===== src/rtl/lsu_if.sv =====
// lsu_if: execute-side, data-memory and writeback signal bundle of the load/store unit.
// Latency: none; pure wiring.
// Backpressure: ex_ready throttles the execute stage, dmem_ack completes the memory request.
interface lsu_if #(
    parameter int REG_WIDTH  = 32,
    parameter int ADDR_WIDTH = 32
);
    // execute stage side
    logic                   ex_valid;
    logic                   ex_ready;
    logic                   mem_read;
    logic                   mem_write;
    logic [2:0]             funct3;
    logic [REG_WIDTH-1:0]   addr;
    logic [REG_WIDTH-1:0]   store_data;
    logic [4:0]             rd_in;
    // data memory side
    logic                   dmem_req;
    logic                   dmem_we;
    logic [ADDR_WIDTH-1:0]  dmem_addr;
    logic [3:0]             dmem_be;
    logic [31:0]            dmem_wdata;
    logic                   dmem_ack;
    logic [31:0]            dmem_rdata;
    // writeback side
    logic                   wb_valid;
    logic [4:0]             wb_rd;
    logic [31:0]            wb_data;
    logic                   misalign;

    // LSU view
    modport slave (
        input  ex_valid, mem_read, mem_write, funct3, addr, store_data, rd_in,
        input  dmem_ack, dmem_rdata,
        output ex_ready, dmem_req, dmem_we, dmem_addr, dmem_be, dmem_wdata,
        output wb_valid, wb_rd, wb_data, misalign
    );

    // environment view (execute stage + memory + writeback)
    modport master (
        output ex_valid, mem_read, mem_write, funct3, addr, store_data, rd_in,
        output dmem_ack, dmem_rdata,
        input  ex_ready, dmem_req, dmem_we, dmem_addr, dmem_be, dmem_wdata,
        input  wb_valid, wb_rd, wb_data, misalign
    );
endinterface


===== src/rtl/lsu.sv =====
// lsu: load/store unit; single-beat dmem request with byte enables, lane-replicated store data, load extension.
// Latency: dmem_req the cycle after acceptance; wb_valid the cycle after the ack is sampled.
// Backpressure: ex_ready only in IDLE, one transaction outstanding; optional LSU_MISALIGN_TRAP_EN adds a TRAP state.
module lsu #(
    parameter int REG_WIDTH  = 32,
    parameter int ADDR_WIDTH = 32
) (
    input logic  clk,
    input logic  reset_n,
    lsu_if.slave bus
);

`ifdef LSU_MISALIGN_TRAP_EN
    typedef enum logic [1:0] {S_IDLE, S_REQ, S_TRAP} state_t;
`else
    typedef enum logic [1:0] {S_IDLE, S_REQ} state_t;
`endif

    state_t                 state_q, state_d;
    logic                   we_q, we_d;
    logic [ADDR_WIDTH-1:0]  addr_q, addr_d;
    logic [3:0]             be_q, be_d;
    logic [REG_WIDTH-1:0]   wdata_q, wdata_d;
    logic [2:0]             f3_q, f3_d;
    logic [1:0]             off_q, off_d;
    logic [4:0]             rd_q, rd_d;
    logic                   wb_valid_q, wb_valid_d;
    logic [4:0]             wb_rd_q, wb_rd_d;
    logic [31:0]            wb_data_q, wb_data_d;
    logic                   misalign_q, misalign_d;

    logic [3:0]             be_calc;
    logic [REG_WIDTH-1:0]   wdata_calc;
    logic [7:0]             lane_b;
    logic [15:0]            lane_h;
    logic [31:0]            load_ext;
    logic                   accept;

    assign accept = bus.ex_valid && (bus.mem_read || bus.mem_write);

    // Byte enables and replicated store data from the incoming op; funct3[1:0] picks the size, 1x is word.
    always_comb begin
        be_calc    = 4'b1111;
        wdata_calc = bus.store_data;
        unique case (bus.funct3[1:0])
            2'b00: begin
                be_calc    = 4'b0001 << bus.addr[1:0];
                wdata_calc = {4{bus.store_data[7:0]}};
            end
            2'b01: begin
                be_calc    = 4'b0011 << {bus.addr[1], 1'b0};
                wdata_calc = {2{bus.store_data[15:0]}};
            end
            default: ;
        endcase
    end

`ifdef LSU_MISALIGN_TRAP_EN
    logic mis_calc;
    // Half with odd address, or word not on a 4-byte boundary.
    always_comb begin
        mis_calc = ((bus.funct3[1:0] == 2'b01) && bus.addr[0]) ||
                   (bus.funct3[1] && (bus.addr[1:0] != 2'b00));
    end
`endif

    // Lane selection and sign/zero extension of the returned word using the latched op.
    always_comb begin
        unique case (off_q)
            2'd0:    lane_b = bus.dmem_rdata[7:0];
            2'd1:    lane_b = bus.dmem_rdata[15:8];
            2'd2:    lane_b = bus.dmem_rdata[23:16];
            default: lane_b = bus.dmem_rdata[31:24];
        endcase
        lane_h = off_q[1] ? bus.dmem_rdata[31:16] : bus.dmem_rdata[15:0];
        unique case (f3_q)
            3'b000:  load_ext = {{24{lane_b[7]}}, lane_b};
            3'b001:  load_ext = {{16{lane_h[15]}}, lane_h};
            3'b100:  load_ext = {24'd0, lane_b};
            3'b101:  load_ext = {16'd0, lane_h};
            default: load_ext = bus.dmem_rdata;
        endcase
    end

    // Next-state and next-output computation for the transaction FSM.
    always_comb begin
        state_d    = state_q;
        we_d       = we_q;
        addr_d     = addr_q;
        be_d       = be_q;
        wdata_d    = wdata_q;
        f3_d       = f3_q;
        off_d      = off_q;
        rd_d       = rd_q;
        wb_valid_d = 1'b0;
        wb_rd_d    = wb_rd_q;
        wb_data_d  = wb_data_q;
        misalign_d = 1'b0;
        unique case (state_q)
            S_IDLE: begin
                if (accept) begin
                    we_d    = bus.mem_write;
                    addr_d  = {bus.addr[ADDR_WIDTH-1:2], 2'b00};
                    be_d    = be_calc;
                    wdata_d = wdata_calc;
                    f3_d    = bus.funct3;
                    off_d   = bus.addr[1:0];
                    rd_d    = bus.rd_in;
                    state_d = S_REQ;
`ifdef LSU_MISALIGN_TRAP_EN
                    if (mis_calc) begin
                        state_d    = S_TRAP;
                        misalign_d = 1'b1;
                    end
`endif
                end
            end
            S_REQ: begin
                if (bus.dmem_ack) begin
                    state_d = S_IDLE;
                    if (!we_q) begin
                        wb_valid_d = 1'b1;
                        wb_rd_d    = rd_q;
                        wb_data_d  = load_ext;
                    end
                end
            end
            default: state_d = S_IDLE;
        endcase
    end

    // State and registered outputs; reset clears everything immediately.
    always_ff @(posedge clk or negedge reset_n) begin
        if (!reset_n) begin
            state_q    <= S_IDLE;
            we_q       <= 1'b0;
            addr_q     <= '0;
            be_q       <= '0;
            wdata_q    <= '0;
            f3_q       <= '0;
            off_q      <= '0;
            rd_q       <= '0;
            wb_valid_q <= 1'b0;
            wb_rd_q    <= '0;
            wb_data_q  <= '0;
            misalign_q <= 1'b0;
        end else begin
            state_q    <= state_d;
            we_q       <= we_d;
            addr_q     <= addr_d;
            be_q       <= be_d;
            wdata_q    <= wdata_d;
            f3_q       <= f3_d;
            off_q      <= off_d;
            rd_q       <= rd_d;
            wb_valid_q <= wb_valid_d;
            wb_rd_q    <= wb_rd_d;
            wb_data_q  <= wb_data_d;
            misalign_q <= misalign_d;
        end
    end

    assign bus.ex_ready   = (state_q == S_IDLE);
    assign bus.dmem_req   = (state_q == S_REQ);
    assign bus.dmem_we    = we_q;
    assign bus.dmem_addr  = addr_q;
    assign bus.dmem_be    = be_q;
    assign bus.dmem_wdata = wdata_q;
    assign bus.wb_valid   = wb_valid_q;
    assign bus.wb_rd      = wb_rd_q;
    assign bus.wb_data    = wb_data_q;
    assign bus.misalign   = misalign_q;

endmodule


===== src/flat_wrapper.sv =====
// flat-port wrapper written by rule: the top's interface ports become plain ports
module lsu_flat 
#(
    parameter int REG_WIDTH  = 32,
    parameter int ADDR_WIDTH = 32
)
  (clk, reset_n, bus_ex_valid, bus_mem_read, bus_mem_write, bus_funct3, bus_addr, bus_store_data, bus_rd_in, bus_dmem_ack, bus_dmem_rdata, bus_ex_ready, bus_dmem_req, bus_dmem_we, bus_dmem_addr, bus_dmem_be, bus_dmem_wdata, bus_wb_valid, bus_wb_rd, bus_wb_data, bus_misalign);
  lsu_if #(.REG_WIDTH(REG_WIDTH), .ADDR_WIDTH(ADDR_WIDTH)) bus_i ();
  input logic clk;
  input logic reset_n;
  input wire logic [$bits(bus_i.ex_valid)-1:0] bus_ex_valid;
  input wire logic [$bits(bus_i.mem_read)-1:0] bus_mem_read;
  input wire logic [$bits(bus_i.mem_write)-1:0] bus_mem_write;
  input wire logic [$bits(bus_i.funct3)-1:0] bus_funct3;
  input wire logic [$bits(bus_i.addr)-1:0] bus_addr;
  input wire logic [$bits(bus_i.store_data)-1:0] bus_store_data;
  input wire logic [$bits(bus_i.rd_in)-1:0] bus_rd_in;
  input wire logic [$bits(bus_i.dmem_ack)-1:0] bus_dmem_ack;
  input wire logic [$bits(bus_i.dmem_rdata)-1:0] bus_dmem_rdata;
  output wire logic [$bits(bus_i.ex_ready)-1:0] bus_ex_ready;
  output wire logic [$bits(bus_i.dmem_req)-1:0] bus_dmem_req;
  output wire logic [$bits(bus_i.dmem_we)-1:0] bus_dmem_we;
  output wire logic [$bits(bus_i.dmem_addr)-1:0] bus_dmem_addr;
  output wire logic [$bits(bus_i.dmem_be)-1:0] bus_dmem_be;
  output wire logic [$bits(bus_i.dmem_wdata)-1:0] bus_dmem_wdata;
  output wire logic [$bits(bus_i.wb_valid)-1:0] bus_wb_valid;
  output wire logic [$bits(bus_i.wb_rd)-1:0] bus_wb_rd;
  output wire logic [$bits(bus_i.wb_data)-1:0] bus_wb_data;
  output wire logic [$bits(bus_i.misalign)-1:0] bus_misalign;
  assign bus_i.ex_valid = bus_ex_valid;
  assign bus_i.mem_read = bus_mem_read;
  assign bus_i.mem_write = bus_mem_write;
  assign bus_i.funct3 = bus_funct3;
  assign bus_i.addr = bus_addr;
  assign bus_i.store_data = bus_store_data;
  assign bus_i.rd_in = bus_rd_in;
  assign bus_i.dmem_ack = bus_dmem_ack;
  assign bus_i.dmem_rdata = bus_dmem_rdata;
  assign bus_ex_ready = bus_i.ex_ready;
  assign bus_dmem_req = bus_i.dmem_req;
  assign bus_dmem_we = bus_i.dmem_we;
  assign bus_dmem_addr = bus_i.dmem_addr;
  assign bus_dmem_be = bus_i.dmem_be;
  assign bus_dmem_wdata = bus_i.dmem_wdata;
  assign bus_wb_valid = bus_i.wb_valid;
  assign bus_wb_rd = bus_i.wb_rd;
  assign bus_wb_data = bus_i.wb_data;
  assign bus_misalign = bus_i.misalign;
  lsu #(.REG_WIDTH(REG_WIDTH), .ADDR_WIDTH(ADDR_WIDTH)) u_core (.clk(clk), .reset_n(reset_n), .bus(bus_i));
endmodule

===== config.mk =====
export PLATFORM = asap7
export DESIGN_NAME = lsu_flat
export DESIGN_NICKNAME = d
export VERILOG_FILES = /design/src/rtl/lsu_if.sv /design/src/rtl/lsu.sv /design/src/flat_wrapper.sv
export SDC_FILE = /design/constraint.sdc
export NUM_CORES = 1
export LEC_CHECK = 0
export ABC_AREA = 0
export BUFFER_PORTS_ARGS = -buffer_cell BUFx2_ASAP7_75t_R
export CORE_MARGIN = 3
export CORE_UTILIZATION = 50
export CORNER = WC
export DETAILED_ROUTE_END_ITERATION = 12
export GPL_TIMING_DRIVEN = 1
export PLACE_DENSITY = 0.86
export SKIP_CTS_REPAIR_TIMING = 1
export SLEW_MARGIN = 10
export SYNTH_ARGS = -nofsm -noshare
export SYNTH_HDL_FRONTEND = slang
export SYNTH_SLANG_ARGS = --single-unit

===== constraint.sdc =====
# times in ps, capacitances in fF
create_clock -name clk -period 435 [get_ports clk]
set_input_delay 65.25 -clock clk [delete_from_list [all_inputs] [get_ports clk]]
set_output_delay 65.25 -clock clk [all_outputs]
set_load 5 [all_outputs]

# ---- Word level (Yosys, flattened, before mapping)
# Cells that the tools add are included.
# W data, S select, Z words.
dict set report word_totals {
  reg_bits 117
  latchBits 0
  ram_bits 0
  rom_bits 0
  input_bits 110
  out_inout_bits 110
  word_cells 43
  memories 0
}
dict set report classes {
  n_addsub 0
  mul 0
  n_div 0
  magnitude_cmp 0
  eq_ne 9
  n_shift 2
  mux 11
  n_bitwise 1
  n_reduce_logical 9
}
# cell count
set ops {}
lappend ops {{$pmux W32 S4} 1}
lappend ops {{$pmux W32 S2} 1}
lappend ops {{$pmux W8 S3} 1}
lappend ops {{$mux W16} 1}
lappend ops {{$pmux W4 S2} 1}
lappend ops {{$eq A2 B1 Y1 const B} 3}
lappend ops {{$eq A3 B3 Y1 const B} 2}
lappend ops {{$logic_not A2 Y1} 3}
lappend ops {{$mux W2} 2}
lappend ops {{$pmux W2 S2} 1}
lappend ops {{$reduce_and A2 Y1} 2}
lappend ops {{$shl A1 B2 Y4 const A} 1}
lappend ops {{$shl A2 B2 Y4 const A} 1}
lappend ops {{$eq A3 B1 Y1 const B} 1}
lappend ops {{$logic_not A3 Y1} 1}
lappend ops {{$mux W1} 3}
lappend ops {{$reduce_and A3 Y1} 1}
lappend ops {{$eq A2 B2 Y1 const B} 1}
lappend ops {{$ne A2 B1 Y1 const B} 1}
lappend ops {{$ne A2 B2 Y1 const B} 1}
lappend ops {{$logic_and A1 B1 Y1} 1}
lappend ops {{$logic_or A1 B1 Y1} 1}
lappend ops {{$not A1 Y1} 1}

# ---- Longest topological paths before layout
# Gate-level depths: netlist of the first run.
dict set report depth {
  ltp_word 4
  ltp_mapped 7
  ltp_nobuf 5
}

# ---- Least setup slack after synthesis of the first run
# Ideal clock, no wire load.
dict set report synth_timing {
  kind {register to register}
  start {register u_core.state_q[0]}
  end {register u_core.wdata_q[22], in the netlist u_core.bus.dmem_wdata[22]}
  t_arrival_ps 366.4
  required_ps 397.2
  slack_ps 30.8
  stages_incl_launch_ff 8
  synth_period_minus_slack_ps 404.2
  path_cell_list {DFFASRHQNx1 BUFx6f AND2x4 OA21x2 BUFx6f BUFx6f OA211x2 AOI21x1}
}
dict set report synth_between {
  elab_chain_len 2
}
# element line_no
set synth_rtl {}
lappend synth_rtl {{from (decl)} lsu.sv:19} ;# state_t state_q, state_d;
lappend synth_rtl {{from (signal assigned)} lsu.sv:148} ;# state_q <= state_d;
lappend synth_rtl {{$logic_not A2 Y1} lsu.sv:99} ;# unique case (state_q)
lappend synth_rtl {{$reduce_and A2 Y1 (no line)} n/a}
lappend synth_rtl {{to (signal assigned)} lsu.sv:152} ;# wdata_q <= wdata_d;
lappend synth_rtl {{to (decl)} lsu.sv:23} ;# logic [REG_WIDTH-1:0] wdata_q, wdata_d;
# Every way passes these cells.
# A chain may end at the register's enable or synchronous reset.

# ---- Final worst setup path of the first run
dict set report layout_timing {
  start {register u_core.state_q[0]}
  end {register u_core.addr_q[26], in the netlist u_core.bus.dmem_addr[26]}
}
dict set report layout_between {
  elab_chain_len 2
}
# element line_no
set layout_rtl {}
lappend layout_rtl {{$logic_not A2 Y1} lsu.sv:99}
lappend layout_rtl {{$reduce_and A2 Y1 (no line)} n/a}
lappend layout_rtl {{to (signal assigned)} lsu.sv:150} ;# addr_q <= addr_d;
lappend layout_rtl {{to (decl)} lsu.sv:21} ;# logic [ADDR_WIDTH-1:0] addr_q, addr_d;
# Every way passes these cells.

==> results, run 1 <==
- After detailed routing, the number of remaining DRC violations is 0.
- The net switching power of the design is 484 µW.
- After synthesis the cells add up to 94.9 µm².
- The full die area is 391 µm².
- Data on the critical path arrives at its endpoint at 507 ps.
- The number of violations reported at the end of detailed-routing iteration 0 is 247.
- The final count of hold timing violations is 0.
- The share of cells above drive strength 1 is 45.8%.
- For the pin with the worst max-slew slack, the measured transition is 170 ps.
- For the final routed database, the setup TNS stands at 0 ps.
- Measured along the x axis, the die boundary spans 19.8 µm.
- The finished layout holds 1195 standard cells, fillers aside.
- The switching share of total power is 40.5%.
- The initial utilization of the core area, before any placement, comes to 51.2%.
- Setup repair after global routing left no endpoint under its margin.
- The count of nets left with antenna violations once routing finished came out at 0.
- The clock passes through at most 2 buffers.
- The clock reaches the later pin of the worst-skew pair after 125 ps.
- A synthesized cell averages 0.136 µm².
- Summed over all layers, the routed wires come to 2810 µm.
- Registers are responsible for 32.2% of the overall power.
- The total routing usage reported by global routing is 8.24%.
- The count of cell types in the netlist is 33.
- Along the worst path, the maximum fanout reaches 23.
- The worst pin sits at a relative slew slack of 46.9%.
- After the last flow step, the layout net total stands at 1192.
- The first-pass detailed-route iteration total is 4.
- The TritonCTS sink count is 116.
- The area growth from synthesis to layout is 32.7%.
- The wire length of the first global-routing pass is 4040 µm.
- The die is 19.8 µm tall.
- Summing the areas of all and, or, nand and nor instances in the mapped netlist gives 14.6% of the synthesized area.
- Port buffering added 216 buffers.
- Summing the areas of all fa, ha and maj instances in the mapped netlist gives 0% of the synthesized area.
- The number of placed instances, taps included, is 1102.
- The combinational fraction of design power is 46.4%.
- The share of the Yosys chip area taken by registers is 46.4%.
- The final weighted congestion in routability-driven placement is 0.572.
- Leaving out fill and tap cells, the most frequent cell in the layout is BUFx2.
- After global routing the overflow that remains totals 0.
- The cell-internal power is 709 µW.
- For this run, the number of Yosys warnings is 1.
- The filler cells instantiated in the layout total 938.
- The register-to-register setup slack is 17 ps.
- The number of buffers added by the clock tree synthesis step is 17.
- The final route contains 8016 vias.
- The via count of the first global-routing pass is 7017.
- The I/O pin count is 220.
- The standard-cell row count is 50.
- The clock slew at the register clock pins of the worst setup and hold paths is 22 ps.
- The proportion of power drawn by the clock network is 21.4%.
- The max-capacitance violation count is 0.
- The flow ran to the end, and the final reports show no timing, DRC or antenna violations.
- Dividing total power by cell area gives a power density of 9490 mW/mm².
- For the worst setup path, the data required time is 524 ps.
- The worst-case IR drop observed on VDD is 3.10 mV.
- In this run the clock root is driven by a BUFx4.
- The final-report setup violation count is 0.
- The share of the cycle needed by the critical path after routing is 96.0%.
- TritonCTS built the clock tree.
- Summing the areas of all xor and xnor instances in the mapped netlist gives 0% of the synthesized area.
- The maximum clock frequency is 2400 MHz.
- The critical path in this run is classified as reg -> reg.
- The worst path in the final design needs a cycle of 418 ps, including I/O delays and setup.
- The CTS H-tree depth is 4.
- STA classifies the critical path startpoint as a flop.
- The worst min-delay path class is in -> reg.
- The main combinational cell family by area after synthesis is compound AO/OA/AOI/OAI gates.
- The total area inside the core boundary comes to 185 µm².
- The pin count of the biggest net entering global routing is 56.
- The average wire length per cell after detail routing is 2.35 µm.
- Summed over all nets, the half-perimeter wirelength after detailed placement is 2150 µm.
- The worst setup path is captured at a flop.
- The number of instances in the synthesized netlist is 699.
- The number of slew-limit violations in the final report is 0.
- The synthesized-area fraction occupied by ao, oa, aoi and oai cells is 28.2%.
- The clock skew is 10.2 ps.
- The library cells used most frequently in the layout, excluding fill and tap cells, are BUFx2 (286), INVx1 (126), DFFASRHQNx1 (116), TIEHIx1 (116), AO21x1 (99).
- The number of storage elements in the synthesis netlist is 116.
- The number of vias per cell after detailed routing is 6.71.
- The number of antenna diodes in the final layout is 0.
- The static leakage is 1.21 µW.
## sequential cells by signal (all words and copies together), names as in the netlist
register and flops:
u_core.bus.dmem_wdata 32, u_core.bus.wb_data 32, u_core.bus.dmem_addr 30, u_core.bus.wb_rd 5, u_core.rd_q 5, u_core.bus.dmem_be 4, u_core.f3_q 3, u_core.off_q 2
u_core.bus.dmem_we 1, u_core.bus.wb_valid 1, u_core.state_q 1
## logic make-up (layout without fill, tap and decap cells)
family          Yosys count  after routing
compound gates          243            243
buf+inv                 183            462
simple gates            155            155
flops                   116            116
other cells               2            119
## Yosys cell counts
library cell    n  area share, %
INVx1         127            5.9
DFFASRHQNx1   116             46
AO21x1         99            9.1
AND2x2         67            6.2
OA21x2         63            6.8
BUFx2          37            2.8
NAND2x1        34            3.1
OR3x1          19            1.8
OAI21x1        18            2.2
AO221x1        17            2.6
BUFx3          12            1.1
AOI22x1         9            1.4
OR2x2           9           0.83
AND4x1          8           0.86
AO222x2         8            1.5
AOI21x1         8           0.98
NOR2x1          8           0.74
OA211x2         8           0.98
OA221x2         6            1.5
OR4x1           6           0.65
BUFx6f          5           0.77
AND3x1          3           0.28
AOI221x1        2           0.43
AND2x4          1           0.15
AO21x2          1           0.11
AO22x1          1           0.14
AO32x1          1           0.12
BUFx4f          1           0.12
INVx2           1          0.061
OA22x2          1           0.15
OA31x2          1           0.23
TIEHIx1         1          0.046
TIELOx1         1          0.046
## area by class of cell
class                      instances  area (µm²)  share of cell area (%)
tie                              119        5.21                    4.13
inverter                         128        5.63                    4.47
tap                              100        2.92                    2.32
multi-input combinational        398        40.6                    32.2
clock inverter                    15        1.33                    1.05
clock buffer                      17        3.37                    2.68
timing repair buffer             302        22.9                    18.2
sequential                       116        44.0                    34.9
## critical path, stage by stage (launching register included)
cell and delay [ps]:
DFFASRHQNx1 98, BUFx2 39, AND2x4 28, OA21x2 80, BUFx2 72, AND2x2 39
AO21x1 25
## power by group through the flow
stage          registers (µW)  clock network, µW  logic [µW]
2_1_floorplan             384                  0         410
3_3_place_gp              388                  0         544
4_1_cts                   385                257         549
6_report                  385                256         554
3_5_place_dp              389                  0         548
5_1_grt                   390                267         582
## metrics by stage
stage          power (µW)  instance area [µm²]  hold slack [ps]  util (%)  worst slack [ps]
2_1_floorplan         794                  100             37.0         -              30.8
3_3_place_gp          932                  117             84.1      62.9              63.3
3_5_place_dp          937                  117             83.6      62.9              56.1
4_1_cts              1190                  121            -45.3      65.5             -66.1
5_1_grt              1240                  126            0.474      68.0              2.82
6_report             1190                  126             5.40      68.0              17.5
## routing by layer
metal,GRT usage [%],up-vias,routed length (µm)
M7,0,-,0
M6,0,0,0
M5,3.79,2,205
M4,7.61,142,591
M3,13.9,727,1220
M2,15.9,4186,793
M1,-,2959,-
## final timing paths
| check | start | end | depth (start not counted) |
|---|---|---|---|
| setup / recovery | u_core.state_q[0] | u_core.bus.dmem_addr[26] | 6 |
| hold / removal | bus_addr[1] | u_core.off_q[1] | 3 |
| setup reg to reg | u_core.state_q[0] | u_core.bus.dmem_addr[26] | 6 |
| hold reg to reg | u_core.bus.wb_data[10] | u_core.bus.wb_data[10] | 1 |
| max in group asynchronous | reset_n | u_core.bus.dmem_wdata[1] | 4 |
| min in group asynchronous | reset_n | u_core.bus.wb_data[3] | 4 |
(Power assumes the default switching activity.)
==> run 2: changes to the inputs <==
==> constraint.sdc (replaced) <==
# times in ps, capacitances in fF
create_clock -name clk -period 435 [get_ports clk]
set_input_delay 21.75 -clock clk [delete_from_list [all_inputs] [get_ports clk]]
set_output_delay 21.75 -clock clk [all_outputs]
set_load 5 [all_outputs]
==> results, run 2 (synthesis gave the netlist of run 1 again) <==
- Counting buffers and inverters, the worst setup path is 6 cells deep.
- The accumulated negative setup slack is 0 ps.
- Routability-driven placement finished with a final weighted congestion of 0.578.
- The I/O pin count is 220.
- In this run the critical register-to-register path is captured at u_core.bus.dmem_wdata[17].
- The H-tree was split into 4 levels.
- Once routing completed, OpenROAD measured the worst setup slack at 8.30 ps.
- The TritonCTS clock tree is done.
- The total overflow left after global routing is 0.
- The number of violations reported at the end of detailed-routing iteration 0 is 240.
- In this run the tightest slew margin relative to its limit is 36.8%.
- The total number of nets in the final design is 1360.
- The data arrival time of the critical path is 516 ps.
- Dividing the detail-routed wire length by the instance count gives 2.43 µm.
- On the critical path, the stage with the largest delay is an instance of DFFASRHQNx1.
- The standard-cell row count is 50.
- The checks that failed: hold timing.
- The startpoint identified for the worst register-to-register timing path is u_core.state_q[0].
- Detailed routing inserted a total of 9111 vias.
- Once detailed placement completed, the half-perimeter wirelength came to 2200 µm.
- The final count of hold timing violations is 9.
- Setup repair after global routing left no endpoint under its margin.
- The number of buffers added by the clock tree synthesis step is 17.
- The kind of end point of the critical path is a flop.
- The worst min-delay path class is in -> reg.
- Entering global routing, the biggest net connects 72 pins.
- The maximum clock frequency is 2340 MHz.
- The final critical delay including setup and external delays is 427 ps.
- The cell at the root of the clock tree is BUFx4.
- The transition time at the pin with the least slew margin is 202 ps.
- Power comes to 1260 µW.
- The largest fanout on the critical path is 27.
- At the worst endpoint, the required time is 524 ps.
- Leaving out fill and tap cells, the most frequent cells in the layout are BUFx2 (454), INVx1 (126), DFFASRHQNx1 (116), TIEHIx1 (116), AO21x1 (99).
- The insertion delay to the later sink of the worst-skew pair is 122 ps.
- Setup violations remaining at the end of the flow were counted as 0.
- After layout, the worst path uses 98.1% of the clock period.
- The core region is 185 µm².
- Counting the fill cells in the layout gives 791.
- The area growth from synthesis to layout is 45.9%.
- The most critical setup path has its endpoint at u_core.bus.dmem_wdata[17].
- The die covers 391 µm².
- The worst register-to-register path has a setup slack of 8 ps.
- The tightest hold margin is -19.4 ps.
- Clock skew on the completed layout was measured at 7.28 ps.
- The count of port buffers added during placement is 216.
- The number of nets with antenna violations after routing is 0.
- The via count of the first global-routing pass came to 7211.
- For this run, the total global-route usage over all layers was measured as 8.30%.
- The number of cells on the worst reg-to-reg path is 6.
- Together, buffers and inverters on the worst path number 2.
- By instance count, the cell type seen most on the critical path is BUFx2.
- Clock-pin slew was measured on the worst setup and hold paths at 21 ps.
- The wire length reported by the detailed router is 3300 µm.
- The number of slew-limit violations in the final report is 0.
- The critical path in this run is classified as reg -> reg.
- The cell family contributing the most delay on the critical path is compound AO/OA/AOI/OAI gates.
- The critical path starts at u_core.state_q[0].
- The number of antenna diodes in the final layout is 0.
- Across the run, the number of max-cap violations was 0.
- For this design the ratio of total power to cell area is 9100 mW/mm².
- The worst slack at placement is 51.5 ps.
- After detailed routing, the number of vias per cell comes to 6.69.
- The startpoint class of the critical path is a flop.
- The first detailed-routing pass ran for 4 iterations.
- The flow ran to the end, but the final reports show violations.
- The longest individual stage delay on the worst path is 104 ps.
- The floorplan step set the die width to 19.8 µm.
- The number of DRC violations after detailed routing is 0.
- Summed over all cells, the static leakage comes to 1.39 µW.
- The most common cell after layout, fill and taps aside is BUFx2.
- Across the VDD grid, the largest voltage drop is 3.24 mV.
- The die height is 19.8 µm.
- The share of cells above drive strength 1 is 52.9%.
- For this design, the sink count on the clock tree is 116.
- The first global-routing pass estimated 4030 µm of wire.
- The critical path goes through AND2x4, OA21x2, OA211x2, BUFx2, AOI21x1, BUFx2.
- The initial cell density of the core is 51.2%.
- In this run the deepest clock path goes through 2 buffers.
==> run 2: cell type report <==
| cell class | count | area (µm²) | share of cell area [%] |
|---|---|---|---|
| Clock buffer | 24 | 4.62 | 3.34 |
| Inverter | 128 | 5.63 | 4.07 |
| Tap cell | 100 | 2.92 | 2.11 |
| Clock inverter | 7 | 0.525 | 0.379 |
| Sequential cell | 116 | 44.0 | 31.8 |
| Tie cell | 119 | 5.21 | 3.76 |
| Timing Repair Buffer | 470 | 34.9 | 25.2 |
| Multi-Input combinational cell | 398 | 40.6 | 29.3 |
==> run 2: stage by stage <==
| step | area (µm²) | hold slack, ps | instances | utilization (%) |
|---|---|---|---|---|
| 2_1_floorplan | 100 | -6.50 | 816 | - |
| 3_3_place_gp | 117 | 43.7 | 1103 | 62.9 |
| 3_5_place_dp | 117 | 43.5 | 1103 | 62.9 |
| 4_1_cts | 122 | -87.4 | 1134 | 65.7 |
| 5_1_grt | 138 | -22.9 | 1362 | 74.7 |
| 6_report | 138 | -19.4 | 1362 | 74.7 |
==> run 2: where the power goes <==
group          switching, µW  internal [µW]  total, µW  leakage [µW]
clock network            102            175        277         0.101
registers               47.1            340        387         0.285
logic                    340            254        595          1.00
total                    489            769       1260          1.39
==> run 2: worst min path at each step <==
stage / start / to / slack (ps) / cells after the start
detailed placement: bus_dmem_ack / u_core.state_q[0] / 43 / 2
global route: bus_dmem_rdata[8] / u_core.bus.wb_data[8] / -23 / 4
global placement: bus_dmem_ack / u_core.state_q[0] / 44 / 2
finish: bus_dmem_rdata[8] / u_core.bus.wb_data[8] / -19 / 4
CTS: bus_dmem_ack / u_core.state_q[0] / -87 / 2
floorplan: reset_n / u_core.bus.dmem_addr[10] / -6 / 0
==> run 2: per-layer routing <==
metal	track usage, %	wire length [µm]	up-vias
M1	-	-	3294
M2	14.7	862	4749
M3	14.7	1550	914
M4	7.78	658	154
M5	4.34	235	0
M6	0	0	0
M7	0	0	-
==> run 2: worst reg2reg max path: stages (launching register included) <==
cell,delay [ps]
DFFASRHQNx1,104
AND2x4,44
OA21x2,69
OA211x2,95
BUFx2,34
AOI21x1,17
BUFx2,31
==> run 3: changes to the inputs <==
- CAP_MARGIN: unset -> 25
- CORE_UTILIZATION: 50 -> 48
- REMOVE_ABC_BUFFERS: unset -> 1
- clock period: 435 -> 380 ps (I/O delays scaled with it)
==> results, run 3 (synthesis gave the netlist of run 1 again) <==
- The number of slew-limit violations in the final report is 0.
- At the worst endpoint, the arrival time is 461 ps.
- On the final layout, the worst hold slack is 3.60 ps.
- Across the run, the number of max-cap violations was 0.
- The count of port buffers added during placement is 216.
- The number of DRC violations after detailed routing is 0.
- The library cell used most frequently in the layout, excluding fill and tap cells, is BUFx2.
- The sequential cells in the finished layout cover a total of 44.0 µm².
- The setup path with the least slack is of type reg -> reg.
- The total routing usage reported by global routing is 7.96%.
- The total congestion overflow after global routing is 0.
- The critical path contains buffers and inverters numbering 2 combined.
- Routability-driven placement finished with a final weighted congestion of 0.565.
- The wire length reported by the detailed router is 3290 µm.
- The sequential power share is 31.0%.
- No sink is reached through more buffers than the 2 on the longest clock path.
- The final-report setup violation count is 0.
- The horizontal die dimension is 20.1 µm.
- The clock skew is 7.42 ps.
- After floorplanning, the core was sized to cover 193 µm².
- The filler cells instantiated in the layout total 842.
- Combinational cells account for 47.5% of the total power.
- After layout, the design draws a total of 1430 µW.
- In this run the remaining antenna-violating nets after routing total 0.
- The final standard cell count with taps included and fillers excluded is 1380.
- Entering global routing, the biggest net connects 50 pins.
- The library cells used most frequently in the layout, excluding fill and tap cells, are BUFx2 (462), INVx1 (124), DFFASRHQNx1 (116), TIEHIx1 (116), AO21x1 (99).
- The worst hold path was traced through 5 stages.
- The maximum clock frequency is 2690 MHz.
- The antenna cell count is 0.
- Relative to the synthesized area, the layout overhead comes to 48.3%.
- The number of buffers added by the clock tree synthesis step is 17.
- The slowest stage of the critical path belongs to the cell DFFASRHQNx1.
- The number of violations reported at the end of detailed-routing iteration 0 is 247.
- In this run the number of cells on the critical path is 6.
- For this configuration, the core starts out at a cell density of 49.3%.
- The length of routed M4 wiring is 628 µm.
- The maximum vdd ir drop is 4.35 mV.
- After detailed placement, the design holds a cell count of 1114.
- The net switching power of the design is 587 µW.
- Summing all placed instances gives a cell area of 118 µm².
- The kind of end point of the critical path is a flop.
- In the global route stage, M3 resource usage came out at 14.3%.
- The worst register-to-register path ends at u_core.rd_q[4].
- The clock slew at the register clock pins of the worst setup and hold paths is 23 ps.
- The via count of the first global-routing pass is 7159.
- Setup repair after global routing could not meet its margin everywhere.
- For this run, the slowest stage of the critical path takes 114 ps.
- The finished cells cover 141 µm².
- In this run the static leakage power is 1.42 µW.
- STA classifies the critical path startpoint as a flop.
- Summing all multi-input logic gate instances after layout gives 40.7 µm².
- The TritonCTS sink count is 116.
- Dividing the detail-routed via count by the number of cells gives 6.66.
- The cell at the root of the clock tree is BUFx4.
- On the critical path the largest part of the delay comes from flip-flops.
- Before antenna repair, the detailed router went through 4 iterations.
- The floorplan step defined a die boundary enclosing 402 µm².
- The setup check on the worst reg-to-reg path leaves a slack of 8 ps.
- The beginning of the worst register-to-register path is u_core.state_q[0].
- Traced cell by cell, the critical path runs through AND2x4, OA21x2, BUFx6f, NOR2x1, AO21x1, BUFx2.
- The standard-cell row count is 51.
- Detailed routing inserted a total of 9188 vias.
- TritonCTS built the clock tree.
- The CTS H-tree depth is 4.
- Of the cells placed in the final design, the portion with a size suffix greater than 1 is 53.8%.
- The sum of net half-perimeters after detailed placement is 2170 µm.
- Global routing used 6.83% of the available M4 tracks.
- Internal power comes to 843 µW.
- The number of cells on the worst reg-to-reg path is 6.
- The largest fanout on the critical path is 31.
- The destination of the worst hold path is u_core.bus.wb_data[12].
- The worst min-delay path startpoint is bus_dmem_rdata[12].
- In this run the tightest slew margin relative to its limit is 45.6%.
- The final critical delay including setup and external delays is 372 ps.
- At the placement stage, the worst setup path has a slack of 10.2 ps.
- The highest-utilization routing layer at the global route stage is M2.
- After the last flow step, the layout net total stands at 1375.
- The final count of hold timing violations was 0.
- The M2 demand-to-capacity share in global routing is 14.8%.
- The total routed wire length on the M2 layer is 887 µm.
- The run finished with clean final reports.
- The die height is 20.1 µm.
- The insertion delay to the later sink of the worst-skew pair is 123 ps.
- At the worst endpoint, the required time is 470 ps.
- The wire length of the first global-routing pass is 4070 µm.
- Summed over all nets, wire length on M3 after detailed routing comes to 1560 µm.
- The worst min-delay path class is in -> reg.
- For the pin with the worst max-slew slack, the measured transition is 174 ps.
- In this run the power density over the cells is 10200 mW/mm².
- The share of the cycle needed by the critical path after routing is 97.8%.
- The I/O pin count is 220.
- Per report_power, the clock group accounts for 21.5% of the total.
- Across all setup checks in the final design, the least slack found is 8.48 ps.
- After detailed routing, the average wire length per cell comes to 2.39 µm.
- Net switching is 41.0% of the power.
[run 3: worst max path at each step]
stage	start	endpoint	slack (ps)
2_1_floorplan	u_core.state_q[0]	u_core.bus.wb_data[10]	-312
3_3_place_gp	u_core.state_q[0]	u_core.bus.dmem_wdata[19]	17
3_5_place_dp	u_core.state_q[0]	u_core.bus.dmem_wdata[19]	10
4_1_cts	u_core.state_q[0]	bus_dmem_req	-72
5_1_grt	u_core.state_q[0]	bus_dmem_req	-1
6_report	u_core.state_q[0]	u_core.rd_q[4]	8
[run 3: cell type report]
class | count | area share [%]
tie | 119 | 3.70
clock buffer | 17 | 2.39
multi-input combinational | 398 | 28.9
tap | 102 | 2.11
timing repair buffer | 485 | 26.1
clock inverter | 15 | 1.51
inverter | 128 | 4.03
sequential | 116 | 31.3
[run 3: power groups by stage]
| stage | Clock [µW] | Combinational, µW | Sequential (µW) |
|---|---|---|---|
| 6_report | 307 | 680 | 444 |
| 5_1_grt | 317 | 711 | 448 |
| 4_1_cts | 306 | 635 | 442 |
| 3_5_place_dp | 0 | 632 | 447 |
| 3_3_place_gp | 0 | 627 | 445 |
| 2_1_floorplan | 0 | 442 | 449 |
[run 3: per-layer routing]
layer / vias up / share of wire (%)
M3: 964 / 48
M2: 4770 / 27
M4: 129 / 19
M1: 3325 / -
M5: 0 / 6.4
M6: 0 / 0
M7: - / 0
[run 3: worst register-to-register path: cells and delay by family, from the launching register on]
family	cells	stage delay [ps]
compound gates	2	67
simple gates	2	83
buf+inv	2	75
flops	1	114
[run 3: per-stage QoR]
| stage | setup TNS [ps] | util, % |
|---|---|---|
| global placement | 0 | 61.0 |
| CTS | -141 | 63.9 |
| detailed placement | 0 | 61.0 |
| finish | 0 | 73.0 |
| floorplan | -30795 | - |
| global route | -4.12 | 73.0 |
